[src/rtl/pulse_classifier.sv]
// Classifies measured pulse lengths as glitch/short/long and packs accepted
// pulses into symbol words, emitted on a low-gap timeout or a full buffer.
module pulse_classifier #(
    parameter int SHORT_MIN  = 96,
    parameter int LONG_MIN   = 2880,
    parameter int MAX_PULSES = 5,
    parameter int GAP_CYCLES = 12_500_000
) (
    input  logic                  clk,
    input  logic                  reset,
    input  logic                  start,
    input  logic [14:0]           tick_total,
    output logic                  pulse_short,
    output logic                  pulse_long,
    output logic                  symbol_valid,
    output logic [MAX_PULSES-1:0] symbol_bits,
    output logic [2:0]            symbol_len
);

    // state    | meaning
    // IDLE     | accumulator empty, waiting for a falling edge
    // LOAD     | capture tick_total (counter holds it for this edge only)
    // CLASSIFY | compare captured length against thresholds, update accumulator
    // GAP      | accumulator non-empty, waiting for next pulse or gap timeout
    typedef enum logic [1:0] {IDLE, LOAD, CLASSIFY, GAP} state_t;

    localparam int GW = $clog2(GAP_CYCLES + 1);
    localparam logic [GW-1:0] GAP_MAX   = GW'(GAP_CYCLES);
    localparam logic [GW-1:0] GAP_LAST  = GW'(GAP_CYCLES - 1);
    localparam logic [14:0]   SHORT_TH  = 15'(SHORT_MIN);
    localparam logic [14:0]   LONG_TH   = 15'(LONG_MIN);
    localparam logic [2:0]    LEN_FULL  = 3'(MAX_PULSES);

    state_t                state, state_nxt;
    logic                  start_q;
    logic [GW-1:0]         gap_cnt;
    logic [14:0]           pulse_len, pulse_len_nxt;
    logic [MAX_PULSES-1:0] acc_bits, acc_bits_nxt, new_bits;
    logic [2:0]            acc_len, acc_len_nxt, new_len;
    logic                  short_nxt, long_nxt, valid_nxt, is_long;
    logic [MAX_PULSES-1:0] sym_bits_nxt;
    logic [2:0]            sym_len_nxt;
    logic                  fall;

    assign fall = start_q & ~start;

    always_ff @(posedge clk or negedge reset) begin
        if (!reset) begin
            state        <= IDLE;
            start_q      <= 1'b0;
            gap_cnt      <= '0;
            pulse_len    <= '0;
            acc_bits     <= '0;
            acc_len      <= '0;
            pulse_short  <= 1'b0;
            pulse_long   <= 1'b0;
            symbol_valid <= 1'b0;
            symbol_bits  <= '0;
            symbol_len   <= '0;
        end else begin
            state        <= state_nxt;
            start_q      <= start;
            pulse_len    <= pulse_len_nxt;
            acc_bits     <= acc_bits_nxt;
            acc_len      <= acc_len_nxt;
            pulse_short  <= short_nxt;
            pulse_long   <= long_nxt;
            symbol_valid <= valid_nxt;
            symbol_bits  <= sym_bits_nxt;
            symbol_len   <= sym_len_nxt;
            if (start)
                gap_cnt <= '0;
            else if (gap_cnt != GAP_MAX)
                gap_cnt <= gap_cnt + 1'b1;
        end
    end

    always_comb begin
        state_nxt     = state;
        pulse_len_nxt = pulse_len;
        acc_bits_nxt  = acc_bits;
        acc_len_nxt   = acc_len;
        short_nxt     = 1'b0;
        long_nxt      = 1'b0;
        valid_nxt     = 1'b0;
        sym_bits_nxt  = symbol_bits;
        sym_len_nxt   = symbol_len;
        is_long       = (pulse_len >= LONG_TH);
        new_bits      = (acc_bits << 1) | MAX_PULSES'(is_long);
        new_len       = acc_len + 3'd1;

        case (state)
            IDLE: begin
                if (fall)
                    state_nxt = LOAD;
            end
            LOAD: begin
                pulse_len_nxt = tick_total;
                state_nxt     = CLASSIFY;
            end
            CLASSIFY: begin
                if (pulse_len < SHORT_TH) begin
                    state_nxt = (acc_len == 3'd0) ? IDLE : GAP;
                end else begin
                    short_nxt = ~is_long;
                    long_nxt  = is_long;
                    if (new_len == LEN_FULL) begin
                        valid_nxt    = 1'b1;
                        sym_bits_nxt = new_bits;
                        sym_len_nxt  = new_len;
                        acc_bits_nxt = '0;
                        acc_len_nxt  = '0;
                        state_nxt    = IDLE;
                    end else begin
                        acc_bits_nxt = new_bits;
                        acc_len_nxt  = new_len;
                        state_nxt    = GAP;
                    end
                end
            end
            GAP: begin
                // Timeout lands on the edge where gap_cnt reaches GAP_CYCLES.
                if (fall) begin
                    state_nxt = LOAD;
                end else if (!start && gap_cnt == GAP_LAST) begin
                    valid_nxt    = 1'b1;
                    sym_bits_nxt = acc_bits;
                    sym_len_nxt  = acc_len;
                    acc_bits_nxt = '0;
                    acc_len_nxt  = '0;
                    state_nxt    = IDLE;
                end
            end
            default: state_nxt = IDLE;
        endcase
    end

endmodule

[config.mk]
export PLATFORM = asap7
export DESIGN_NAME = pulse_classifier
export DESIGN_NICKNAME = d
export VERILOG_FILES = /design/src/rtl/pulse_classifier.sv
export SDC_FILE = /design/constraint.sdc
export NUM_CORES = 1
export LEC_CHECK = 0
export BUFFER_PORTS_ARGS = -buffer_cell BUFx2_ASAP7_75t_R
export CAP_MARGIN = 20
export CORE_MARGIN = 1.5
export CORE_UTILIZATION = 50
export CORNER = WC
export DETAILED_ROUTE_END_ITERATION = 16
export PLACE_DENSITY = 0.73
export SYNTH_ARGS = -nofsm -noshare
export SYNTH_HDL_FRONTEND = slang
export SYNTH_SLANG_ARGS = --single-unit
[constraint.sdc]
# times in ps, capacitances in fF
create_clock -name clk -period 440 [get_ports clk]
set_input_delay 22 -clock clk [delete_from_list [all_inputs] [get_ports clk]]
set_output_delay 22 -clock clk [all_outputs]
set_load 3 [all_outputs]
==> load_flow_metrics.sql, run 1 <==
INSERT INTO impl_metrics (metric_group, metric, value, unit) VALUES
('critical_path', 'reg2regPathDepth', '6', ''),
('critical_path', 'startpoint', 'gap_cnt[4]', ''),
('yosys', 'yosysSeqAreaShare', '49.8', '%'),
('clock_network', 'numClockSinks', '56', ''),
('global_routing', 'grt-ovfl-total', '0', ''),
('critical_path', 'worstSetupEndpoint', 'gap_cnt[19]', ''),
('sta', 'max_slew.worst_pin.slew', '241', 'ps'),
('placed_design', 'placement.cell_area', '51.0', 'um^2'),
('power_and_ir_drop', 'total_leakage_power', '521', 'nW'),
('global_routing', 'grt_pass1_wl', '1260', 'um'),
('global_routing', 'vias_in_the_first_global_route', '2915', ''),
('run_status', 'violations', 'setup timing', ''),
('yosys', 'ys.warnings.count', '1', ''),
('critical_path', 'cp_data_arrival_time', '529', 'ps'),
('critical_path', 'startpoint_type', 'flip-flop', ''),
('yosys', 'post_synth_num_cell_types', '31', ''),
('global_routing', 'globalRouteTotalUtil', '6.16', '%'),
('sta', 'max-slew-margin-rel', '24.7', '%'),
('global_routing', 'maximum_number_of_pins_on_one_net_before_global_route_repair', '34', ''),
('clock_network', 'clk_pin_slew', '71', 'ps'),
('sta', 'hold_viol', '0', ''),
('placed_design', 'globalplace.congestion', '0.528', ''),
('yosys', 'syn_inst', '287', ''),
('sta', 'finalCritPeriodShare', '107', '%'),
('power_and_ir_drop', 'cellPowerDensity', '8210', 'nW/um^2'),
('floorplanning', 'die_width', '12.2', 'um'),
('clock_network', 'clock_tree.buffer_depth', '2', ''),
('sta', 'fin_setup_tns', '-302', 'ps'),
('clock_network', 'insertion_delay', '86', 'ps'),
('critical_path', 'regToRegStartpoint', 'gap_cnt[4]', ''),
('yosys', 'post-synth-top-area-cell', 'DFFASRHQNx1_ASAP7_75t_R', ''),
('yosys', 'synth.top_cells.by_area', 'DFFASRHQNx1_ASAP7_75t_R, AND3x1_ASAP7_75t_R, NAND2x1_ASAP7_75t_R', ''),
('sta', 'finalClockSkew', '10.2', 'ps'),
('finish', 'final_area', '54.9', 'um^2'),
('critical_path', 'worstSetupEndpointType', 'flip-flop', ''),
('floorplanning', 'die_height', '12.2', 'um'),
('clock_network', 'cts_tree', 'built', ''),
('detailed_routing', 'viasPerCell', '6.20', ''),
('detailed_routing', 'drt_iter0_drc', '98', ''),
('sta', 'final-setup-viol-count', '26', ''),
('finish', 'nNetsFinal', '462', ''),
('finish', 'area_delta_synth_final', '28.9', '%'),
('detailed_routing', 'detail_route.wl_per_cell', '1.49', 'um'),
('yosys', 'synthesis.area_per_instance', '0.148', 'um^2'),
('yosys', 'ys_ff_latch', '56', ''),
('floorplanning', 'core.rowCount', '33', ''),
('placed_design', 'port_buffers', '23', ''),
('clock_network', 'cts-htree-levels', '2', ''),
('placed_design', 'detailedPlace.worstSlack', '-23.3', 'ps'),
('sta', 'max_clock_freq', '2120', 'MHz'),
('critical_path', 'reg2reg_slack', '-31', 'ps'),
('detailed_routing', 'remaining_drc_errors', '0', ''),
('finish', 'diodes', '0', ''),
('critical_path', 'r2r-end', 'gap_cnt[19]', ''),
('finish', 'fillers', '442', ''),
('power_and_ir_drop', 'worst_ir_drop_vdd', '3.39', 'mV'),
('floorplanning', 'ioPinCount', '29', ''),
('sta', 'final_min_period', '471', 'ps'),
('run', 'drv_cap', '0', ''),
('floorplanning', 'core', '81.8', 'um^2'),
('sta', 'postLayoutSetupSlackWorst', '-30.7', 'ps'),
('clock_network', 'cts_root_buf', 'BUFx2_ASAP7_75t_R', ''),
('run_status', 'status', 'finished, violations left', ''),
('critical_path', 'cp.required', '498', 'ps'),
('sta', 'rsz_0062_raised_after_global_routing', 'true', ''),
('yosys', 'synth_top_cell_area_share', '49.8', '%'),
('detailed_routing', 'wirelength', '762', 'um'),
('sta', 'final_max_slew_viol_count', '0', ''),
('floorplanning', 'initial_util', '52.1', '%'),
('placed_design', 'place_hpwl', '542', 'um'),
('worst_hold_path', 'hp-class', 'input port to asynchronous set/reset pin', ''),
('floorplanning', 'dieArea', '150', 'um^2'),
('detailed_routing', 'drt_first_pass_iters', '3', ''),
('detailed_routing', 'postRouteAntennaNets', '0', ''),
('finish', 'drive_gt1_share', '35.5', '%'),
('critical_path', 'worstSetupPathType', 'flip-flop to flip-flop', ''),
('clock_network', 'cts_made_buffers', '5', ''),
('yosys', 'mappedNetlistArea', '42.6', 'um^2'),
('critical_path', 'worst-path-max-fanout', '11', ''),
('detailed_routing', 'vias', '3166', '');
==> layout by cell type, fill, tap and decap left out, drive strengths merged, types with 13 or more instances in the layout <==
cell type | netlist | final
AND2 | 13 | 13
AND3 | 29 | 29
AO21 | 17 | 17
BUF | 12 | 114
DFFASRHQN | 56 | 56
INV | 25 | 25
NAND2 | 22 | 22
NOR2 | 18 | 18
OR3 | 19 | 19
OR4 | 16 | 16
TIEHI | 1 | 56
==> where the power goes <==
| group | switching [W] | internal, W |
|---|---|---|
| combinational | 0.000122 | 0.000114 |
| sequential | 0.0000234 | 0.000139 |
| clock | 0.0000335 | 0.0000186 |
==> cells by family after synthesis <==
logic type      synth area share (%)
simple gates                    30.9
flops                           49.8
compound gates                  12.4
buf+inv                         4.83
xor+xnor                        1.88
other cells                    0.103
==> worst max-delay path, stage by stage (launching register included) <==
cell	delay, ps
DFFASRHQNx1_ASAP7_75t_R	106
OR5x1_ASAP7_75t_R	82
OR5x1_ASAP7_75t_R	83
BUFx6f_ASAP7_75t_R	42
OR4x1_ASAP7_75t_R	67
NAND2x1_ASAP7_75t_R	21
AND3x2_ASAP7_75t_R	41
==> metrics by stage <==
step	power [W]	utilization (%)	std cells	hold slack (ps)
2_1_floorplan	0.000356	-	342	-6.25
5_1_grt	0.000469	67.1	511	0.573
6_report	0.000451	67.1	511	2.47
4_1_cts	0.000452	66.1	500	0.819
3_5_place_dp	0.000396	62.3	462	43.4
3_3_place_gp	0.000393	62.3	462	43.8
==> cell type report <==
| class | count | area (um^2) | share of cell area [%] |
|---|---|---|---|
| inverters | 25 | 1.09 | 1.99 |
| repair buffers | 106 | 7.98 | 14.5 |
| clock buffers | 8 | 0.685 | 1.25 |
| flip-flops and latches | 56 | 21.2 | 38.7 |
| tie cells | 56 | 2.45 | 4.46 |
| well taps | 66 | 1.92 | 3.51 |
| multi-input cells | 194 | 19.5 | 35.6 |
==> sequential cells by signal, indices dropped and copies added, names as in the netlist <==
register      count
acc_bits          5
acc_len           3
gap_cnt          24
pulse_len        10
pulse_long        1
pulse_short       1
start_q           1
state             2
symbol_bits       5
symbol_len        3
symbol_valid      1
==> what timing repair did <==
item	4_1_cts	5_1_grt
endpoints found under the setup margin	28	32
gates resized for setup	4	0
pin swaps	12	4
hold buffers	26	8
hold endpoints to repair	36	8
setup buffers	3	3
cloned	1	0
==> synth_stat cells <==
cell and instances:
OA31x2_ASAP7_75t_R 1, AO211x2_ASAP7_75t_R 1, XNOR2x2_ASAP7_75t_R 3, AND4x1_ASAP7_75t_R 4
AOI211x1_ASAP7_75t_R 2, XOR2x2_ASAP7_75t_R 2, BUFx6f_ASAP7_75t_R 1, OAI21x1_ASAP7_75t_R 11
NAND2x1_ASAP7_75t_R 22, BUFx2_ASAP7_75t_R 10, DFFASRHQNx1_ASAP7_75t_R 56, AND2x2_ASAP7_75t_R 13
OA21x2_ASAP7_75t_R 5, BUFx3_ASAP7_75t_R 1, TIEHIx1_ASAP7_75t_R 1, OAI22x1_ASAP7_75t_R 4
OR3x1_ASAP7_75t_R 19, NOR2x1_ASAP7_75t_R 17, OR4x1_ASAP7_75t_R 16, NOR3x1_ASAP7_75t_R 1
AO21x1_ASAP7_75t_R 17, AOI21x1_ASAP7_75t_R 1, AND3x1_ASAP7_75t_R 27, OR2x2_ASAP7_75t_R 11
NAND3x1_ASAP7_75t_R 1, AND3x2_ASAP7_75t_R 2, INVx1_ASAP7_75t_R 25, OA211x2_ASAP7_75t_R 3
NOR2x2_ASAP7_75t_R 1, OR5x1_ASAP7_75t_R 8, AO221x1_ASAP7_75t_R 1
==> routing by layer <==
metal | wire length, um | vias to the layer above | global-route usage [%]
M6 | 0 | 0 | 0
M2 | 298 | 1733 | 14.5
M3 | 384 | 166 | 12.6
M5 | 14 | 0 | 1.31
M7 | 0 | - | 0
M4 | 65 | 11 | 1.46
M1 | - | 1256 | -
==> worst min-delay path by stage <==
stage	slack, ps	end	startpoint	depth (start not counted)
global route	0.6	pulse_short	reset	4
finish	2	pulse_len[14]	reset	4
floorplan	-6	acc_bits[0]	reset	0
global placement	44	start_q	start	1
CTS	0.8	pulse_len[5]	tick_total[5]	4
detailed placement	43	start_q	start	1
Note: power is estimated with default switching activity, not from simulation.
==> inputs of run 2 (changes only) <==
Settings changed: CTS_BUF_LIST set to BUFx16f_ASAP7_75t_R.
==> run 2 against run 1 <==
Net effect:
- the flow still finishes with violations (setup timing)
- first-iteration DRC count down 8.2%
- clock-buffer cell count down 3
- die area unchanged
- critical endpoint unchanged
==> load_flow_metrics.sql, run 2 (synthesized netlist as in run 1, its figures left out) <==
INSERT INTO impl_metrics (metric_group, metric, value, unit) VALUES
('run_status', 'status', 'finished, violations left', ''),
('run_status', 'violations', 'setup timing', ''),
('finish', 'area_delta_synth_final', '27.3', '%'),
('power_and_ir_drop', 'total_leakage_power', '524', 'nW'),
('finish', 'biggest_regs', 'gap_cnt x24, pulse_len x10', ''),
('critical_path', 'path_cells', 'OR5x1, OR5x1, BUFx6f, OR4x1, NAND2x1, AND3x2', ''),
('critical_path', 'cpMaxStageDelayCell', 'DFFASRHQNx1_ASAP7_75t_R', ''),
('placed_design', 'place_hpwl', '542', 'um'),
('clock_network', 'clk_pin_slew', '18', 'ps'),
('critical_path', 'cp_data_arrival_time', '485', 'ps'),
('sta', 'final-setup-viol-count', '22', ''),
('sta', 'hold_viol', '0', ''),
('clock_network', 'cts-htree-levels', '2', ''),
('clock_network', 'numClockSinks', '56', ''),
('placed_design', 'globalplace.congestion', '0.528', ''),
('placed_design', 'placement.cell_area', '51.0', 'um^2'),
('power_and_ir_drop', 'worst_ir_drop_vdd', '3.75', 'mV'),
('finish', 'regMostFlops', 'gap_cnt', ''),
('floorplanning', 'core', '81.8', 'um^2'),
('global_routing', 'globalRouteTotalUtil', '6.13', '%'),
('floorplanning', 'ioPinCount', '29', ''),
('power_and_ir_drop', 'cellPowerDensity', '9240', 'nW/um^2'),
('critical_path', 'cp_top_family', 'simple AND/OR/NAND/NOR gates', ''),
('sta', 'rsz_0062_raised_after_global_routing', 'true', ''),
('sta', 'final_min_period', '462', 'ps'),
('detailed_routing', 'drt_first_pass_iters', '4', ''),
('critical_path', 'reg2regPathDepth', '6', ''),
('critical_path', 'timing.critical_path.slowest_cell_delay', '90', 'ps'),
('sta', 'finalClockSkew', '3.94', 'ps'),
('critical_path', 'worstSetupPathType', 'flip-flop to flip-flop', ''),
('clock_network', 'insertion_delay', '57', 'ps'),
('clock_network', 'clock_tree.buffer_depth', '2', ''),
('detailed_routing', 'vias', '3095', ''),
('sta', 'postLayoutSetupSlackWorst', '-22.2', 'ps'),
('worst_hold_path', 'hold_path_depth', '2', ''),
('finish', 'final_cell_mix', 'BUFx2_ASAP7_75t_R, DFFASRHQNx1_ASAP7_75t_R, TIEHIx1_ASAP7_75t_R', ''),
('critical_path', 'cpMostUsedCell', 'OR5x1_ASAP7_75t_R', ''),
('critical_path', 'startpoint_type', 'flip-flop', ''),
('detailed_routing', 'drt_iter0_drc', '90', ''),
('sta', 'max_slew.worst_pin.slew', '238', 'ps'),
('clock_network', 'cts_root_buf', 'BUFx16f_ASAP7_75t_R', ''),
('global_routing', 'grt-ovfl-total', '0', ''),
('sta', 'finalCritPeriodShare', '105', '%'),
('placed_design', 'detailedPlace.worstSlack', '-23.3', 'ps'),
('global_routing', 'vias_in_the_first_global_route', '2795', ''),
('global_routing', 'grt_pass1_wl', '1240', 'um'),
('floorplanning', 'core.rowCount', '33', ''),
('detailed_routing', 'viasPerCell', '6.36', ''),
('placed_design', 'post-place-cells', '462', ''),
('detailed_routing', 'wirelength', '736', 'um'),
('finish', 'most_common_cell_after_layout_fill_and_taps_aside', 'BUFx2_ASAP7_75t_R', ''),
('finish', 'drive_gt1_share', '31.4', '%'),
('sta', 'max-slew-margin-rel', '25.5', '%'),
('finish', 'diodes', '0', ''),
('placed_design', 'port_buffers', '23', ''),
('clock_network', 'cts_made_buffers', '5', ''),
('finish', 'finalNonFillerCells', '487', ''),
('run', 'drv_cap', '0', ''),
('detailed_routing', 'remaining_drc_errors', '0', ''),
('detailed_routing', 'detail_route.wl_per_cell', '1.51', 'um'),
('finish', 'largest_register_ff_count', '24', ''),
('floorplanning', 'die_height', '12.2', 'um'),
('critical_path', 'cp.required', '463', 'ps'),
('critical_path', 'cp.buffers_inverters', '1', ''),
('sta', 'max_clock_freq', '2160', 'MHz'),
('critical_path', 'worst-path-max-fanout', '11', ''),
('global_routing', 'maximum_number_of_pins_on_one_net_before_global_route_repair', '34', ''),
('floorplanning', 'dieArea', '150', 'um^2'),
('floorplanning', 'die_width', '12.2', 'um'),
('critical_path', 'path_depth', '6', ''),
('detailed_routing', 'postRouteAntennaNets', '0', ''),
('floorplanning', 'initial_util', '52.1', '%'),
('worst_hold_path', 'hp-class', 'input port to flip-flop', ''),
('sta', 'final_max_slew_viol_count', '0', ''),
('clock_network', 'cts_tree', 'built', ''),
('finish', 'nNetsFinal', '438', ''),
('critical_path', 'worstSetupEndpointType', 'flip-flop', ''),
('finish', 'final_area', '54.2', 'um^2');
run 2: routing by layer:
metal | up-vias | GRT usage, % | wire [um]
M1 | 1208 | - | -
M2 | 1712 | 14.6 | 292
M3 | 160 | 12.2 | 365
M4 | 15 | 1.62 | 63
M5 | 0 | 1.42 | 14
M6 | 0 | 0 | 0
M7 | - | 0 | 0
run 2: what timing repair did:
| action | CTS | global route |
|---|---|---|
| endpoints found under the setup margin | 25 | 30 |
| endpoints found under the hold margin | 36 | 0 |
| pin swaps | 8 | 9 |
| hold buffers | 12 | 0 |
| setup buffers | 2 | 2 |
| cloned | 1 | 0 |
| resized for setup | 2 | 2 |
run 2: area by class of cell:
| type | count | area, um^2 |
|---|---|---|
| fillers | 449 | 27.6 |
| tie cells | 56 | 2.45 |
| well taps | 66 | 1.92 |
| inverters | 25 | 1.09 |
| flip-flops and latches | 56 | 21.2 |
| clock inverters | 3 | 0.146 |
| repair buffers | 82 | 6.23 |
| multi-input cells | 194 | 19.5 |
| clock buffers | 5 | 1.60 |
run 2: report_power, final:
part / total, W / internal (W) / switching [W]
logic: 0.000235 / 0.000112 / 0.000122
registers: 0.000164 / 0.000140 / 0.0000233
clock network: 0.000103 / 0.0000625 / 0.0000402
run 2: worst register-to-register path, stage delays in order, from the launching register on:
cell and delay [ps]:
DFFASRHQNx1_ASAP7_75t_R 90, OR5x1_ASAP7_75t_R 82, OR5x1_ASAP7_75t_R 83, BUFx6f_ASAP7_75t_R 42, OR4x1_ASAP7_75t_R 68, NAND2x1_ASAP7_75t_R 21
AND3x2_ASAP7_75t_R 41
run 2: final timing paths:
path | start | end | slack, ps
min in group asynchronous | reset | pulse_len[12] | 12
setup reg to reg | gap_cnt[4] | gap_cnt[19] | -22
hold reg to reg | symbol_bits[0] | symbol_bits[0] | 82
hold / removal | start | start_q | 7
setup / recovery | gap_cnt[4] | gap_cnt[19] | -22
max in group asynchronous | reset | gap_cnt[13] | 283
run 2: metrics by stage:
stage	hold slack [ps]	utilization, %	setup TNS [ps]	power [W]
finish	6.75	66.3	-185	0.000501
floorplan	-6.25	-	-689	0.000356
detailed placement	43.4	62.3	-221	0.000396
global route	7.28	66.3	-525	0.000519
global placement	43.8	62.3	-104	0.000393
CTS	6.96	66.0	-180	0.000503
==> inputs of run 3 (changes only) <==
Settings changed: SETUP_SLACK_MARGIN set to 20.0.
==> run 3 against run 2 <==
Net effect:
- register-to-register slack worse by 14 ps
- clock power hardly changed
- flip-flop and latch count stayed put
- sequential share of layout area is 0.074 points lower
- cell count is 0.21% higher
- largest cell class unchanged
- first-iteration DRC count is 20% lower
- the flow still finishes with violations (setup timing)
==> load_flow_metrics.sql, run 3 (synthesized netlist as in run 1, its figures left out) <==
INSERT INTO impl_metrics (metric_group, metric, value, unit) VALUES
('run_status', 'status', 'finished, violations left', ''),
('run_status', 'violations', 'setup timing', ''),
('floorplanning', 'die_height', '12.2', 'um'),
('finish', 'final_cell_mix', 'BUFx2_ASAP7_75t_R, DFFASRHQNx1_ASAP7_75t_R, TIEHIx1_ASAP7_75t_R', ''),
('floorplanning', 'core', '81.8', 'um^2'),
('placed_design', 'detailedPlace.worstSlack', '-32.3', 'ps'),
('global_routing', 'grt_pass1_wl', '1300', 'um'),
('finish', 'largest_register_ff_count', '24', ''),
('global_routing', 'maximum_number_of_pins_on_one_net_before_global_route_repair', '32', ''),
('detailed_routing', 'drt_first_pass_iters', '4', ''),
('detailed_routing', 'wirelength', '768', 'um'),
('critical_path', 'startpoint_type', 'flip-flop', ''),
('floorplanning', 'ioPinCount', '29', ''),
('detailed_routing', 'm2_length', '307', 'um'),
('floorplanning', 'initial_util', '52.1', '%'),
('critical_path', 'worstSetupEndpointType', 'flip-flop', ''),
('sta', 'final_min_period', '476', 'ps'),
('sta', 'postLayoutSetupSlackWorst', '-36.2', 'ps'),
('global_routing', 'm4_usage', '1.60', '%'),
('placed_design', 'globalplace.congestion', '0.536', ''),
('worst_hold_path', 'hold_path_depth', '2', ''),
('finish', 'storage_cell_area', '21.2', 'um^2'),
('power_and_ir_drop', 'intPower', '0.000315', 'W'),
('run', 'drv_cap', '0', ''),
('detailed_routing', 'postRouteAntennaNets', '0', ''),
('sta', 'hold_viol', '0', ''),
('finish', 'area_delta_synth_final', '27.5', '%'),
('detailed_routing', 'vias', '3129', ''),
('sta', 'final_max_slew_viol_count', '0', ''),
('detailed_routing', 'm4RoutedLength', '56', 'um'),
('sta', 'max_slew.worst_pin.slew', '236', 'ps'),
('power_and_ir_drop', 'switching_share_of_power', '37.3', '%'),
('sta', 'max_clock_freq', '2100', 'MHz'),
('power_and_ir_drop', 'worst_ir_drop_vdd', '3.65', 'mV'),
('floorplanning', 'die_width', '12.2', 'um'),
('sta', 'final-setup-viol-count', '27', ''),
('placed_design', 'place_hpwl', '564', 'um'),
('finish', 'most_common_cell_after_layout_fill_and_taps_aside', 'BUFx2_ASAP7_75t_R', ''),
('global_routing', 'grt-ovfl-total', '0', ''),
('finish', 'fillers', '455', ''),
('critical_path', 'reg2regPathDepth', '7', ''),
('critical_path', 'cp.required', '466', 'ps'),
('power_and_ir_drop', 'total_leakage_power', '526', 'nW'),
('finish', 'finalNonFillerCells', '488', ''),
('finish', 'biggest_regs', 'gap_cnt x24, pulse_len x10', ''),
('sta', 'rsz_0062_raised_after_global_routing', 'true', ''),
('clock_network', 'cts_made_buffers', '5', ''),
('clock_network', 'clock_tree.buffer_depth', '2', ''),
('detailed_routing', 'detail_route.wl_per_cell', '1.57', 'um'),
('global_routing', 'gr-usage-m2', '14.8', '%'),
('detailed_routing', 'wl_m3', '390', 'um'),
('finish', 'nNetsFinal', '439', ''),
('finish', 'final_area', '54.3', 'um^2'),
('sta', 'finalClockSkew', '4.51', 'ps'),
('clock_network', 'cts_tree', 'built', ''),
('clock_network', 'numClockSinks', '56', ''),
('clock_network', 'cts_root_buf', 'BUFx16f_ASAP7_75t_R', ''),
('power_and_ir_drop', 'share_comb_of_total_power', '46.5', '%'),
('global_routing', 'grt_most_used_layer', 'M2', ''),
('power_and_ir_drop', 'seq_power_share', '32.7', '%'),
('detailed_routing', 'remaining_drc_errors', '0', ''),
('finish', 'drive_gt1_share', '32.0', '%'),
('clock_network', 'insertion_delay', '58', 'ps'),
('power_and_ir_drop', 'cellPowerDensity', '9260', 'nW/um^2'),
('floorplanning', 'dieArea', '150', 'um^2'),
('power_and_ir_drop', 'netSwitchingPower', '0.000187', 'W'),
('sta', 'finalCritPeriodShare', '108', '%'),
('global_routing', 'globalRouteTotalUtil', '6.36', '%'),
('critical_path', 'worstSetupPathType', 'flip-flop to flip-flop', ''),
('power_and_ir_drop', 'power.clock.fraction', '20.9', '%'),
('detailed_routing', 'drt_iter0_drc', '72', ''),
('critical_path', 'cp_data_arrival_time', '502', 'ps'),
('finish', 'diodes', '0', ''),
('clock_network', 'clk_pin_slew', '18', 'ps'),
('floorplanning', 'core.rowCount', '33', ''),
('finish', 'regMostFlops', 'gap_cnt', ''),
('critical_path', 'timing.critical_path.slowest_cell_delay', '91', 'ps'),
('critical_path', 'worst-path-max-fanout', '9', ''),
('sta', 'max-slew-margin-rel', '26.2', '%'),
('sta', 'fin_setup_tns', '-515', 'ps'),
('clock_network', 'cts-htree-levels', '2', ''),
('finish', 'multi_input_comb_area', '19.5', 'um^2'),
('global_routing', 'grtUsagem3', '13.0', '%'),
('placed_design', 'placement.cell_area', '51.0', 'um^2'),
('placed_design', 'post-place-cells', '462', ''),
('worst_hold_path', 'hp-class', 'input port to flip-flop', ''),
('placed_design', 'port_buffers', '23', ''),
('critical_path', 'cpMaxStageDelayCell', 'OR5x1_ASAP7_75t_R', ''),
('power_and_ir_drop', 'design_power_total', '0.000503', 'W'),
('detailed_routing', 'viasPerCell', '6.41', ''),
('critical_path', 'path_cells', 'OR5x1, OR5x1, BUFx6f, BUFx6f, OR3x1, NAND2x1, AND3x1', ''),
('global_routing', 'vias_in_the_first_global_route', '2920', '');
-- run 3: path summary, 6_finish.rpt --
| check | endpoint | slack, ps | startpoint |
|---|---|---|---|
| worst max-delay path | gap_cnt[13] | -36 | gap_cnt[3] |
| worst min-delay path | start_q | 9 | start |
| worst max register to register | gap_cnt[13] | -36 | gap_cnt[3] |
| worst min register to register | symbol_len[1] | 82 | symbol_len[1] |
| max in group asynchronous | gap_cnt[10] | 273 | reset |
| min in group asynchronous | pulse_len[12] | 21 | reset |
-- run 3: area by class of cell --
class / instances / area share [%]
well taps: 66 / 3.54
clock inverters: 3 / 0.349
inverters: 25 / 2.01
multi-input cells: 194 / 36.0
flip-flops and latches: 56 / 39.1
tie cells: 56 / 4.51
clock buffers: 5 / 2.95
repair buffers: 83 / 11.6
-- run 3: power by group through the flow --
| stage | Sequential [W] | Clock [W] | Combinational (W) |
|---|---|---|---|
| floorplan | 0.000167 | 0 | 0.000189 |
| global placement | 0.000165 | 0 | 0.000228 |
| detailed placement | 0.000166 | 0 | 0.000230 |
| CTS | 0.000165 | 0.000106 | 0.000232 |
| global route | 0.000167 | 0.000109 | 0.000247 |
| finish | 0.000164 | 0.000105 | 0.000234 |
-- run 3: repair_timing --
action	CTS	global route
pin swaps	2	2
endpoints found under the hold margin	18	0
setup buffers	3	2
resized for setup	1	0
endpoints found under the setup margin	30	34
hold buffers	12	0
cloned	0	1
-- run 3: through the flow --
stage | hold slack (ps) | util, %
2_1_floorplan | -6.25 | -
3_5_place_dp | 45.5 | 62.4
6_report | 9.18 | 66.4
3_3_place_gp | 45.8 | 62.4
4_1_cts | 8.15 | 65.9
5_1_grt | 8.77 | 66.4
-- run 3: per-layer routing --
layer,part of all wire [%],up-vias
M2,40,1737
M5,1.7,0
M3,51,168
M1,-,1210
M7,0,-
M6,0,0
M4,7.3,14
-- run 3: worst max-delay path: cells and delay by family (launching register included) --
kind	cells	cell delay (ps)
flip-flops	1	90
AND/OR/NAND/NOR	5	283
buffers and inverters	2	71
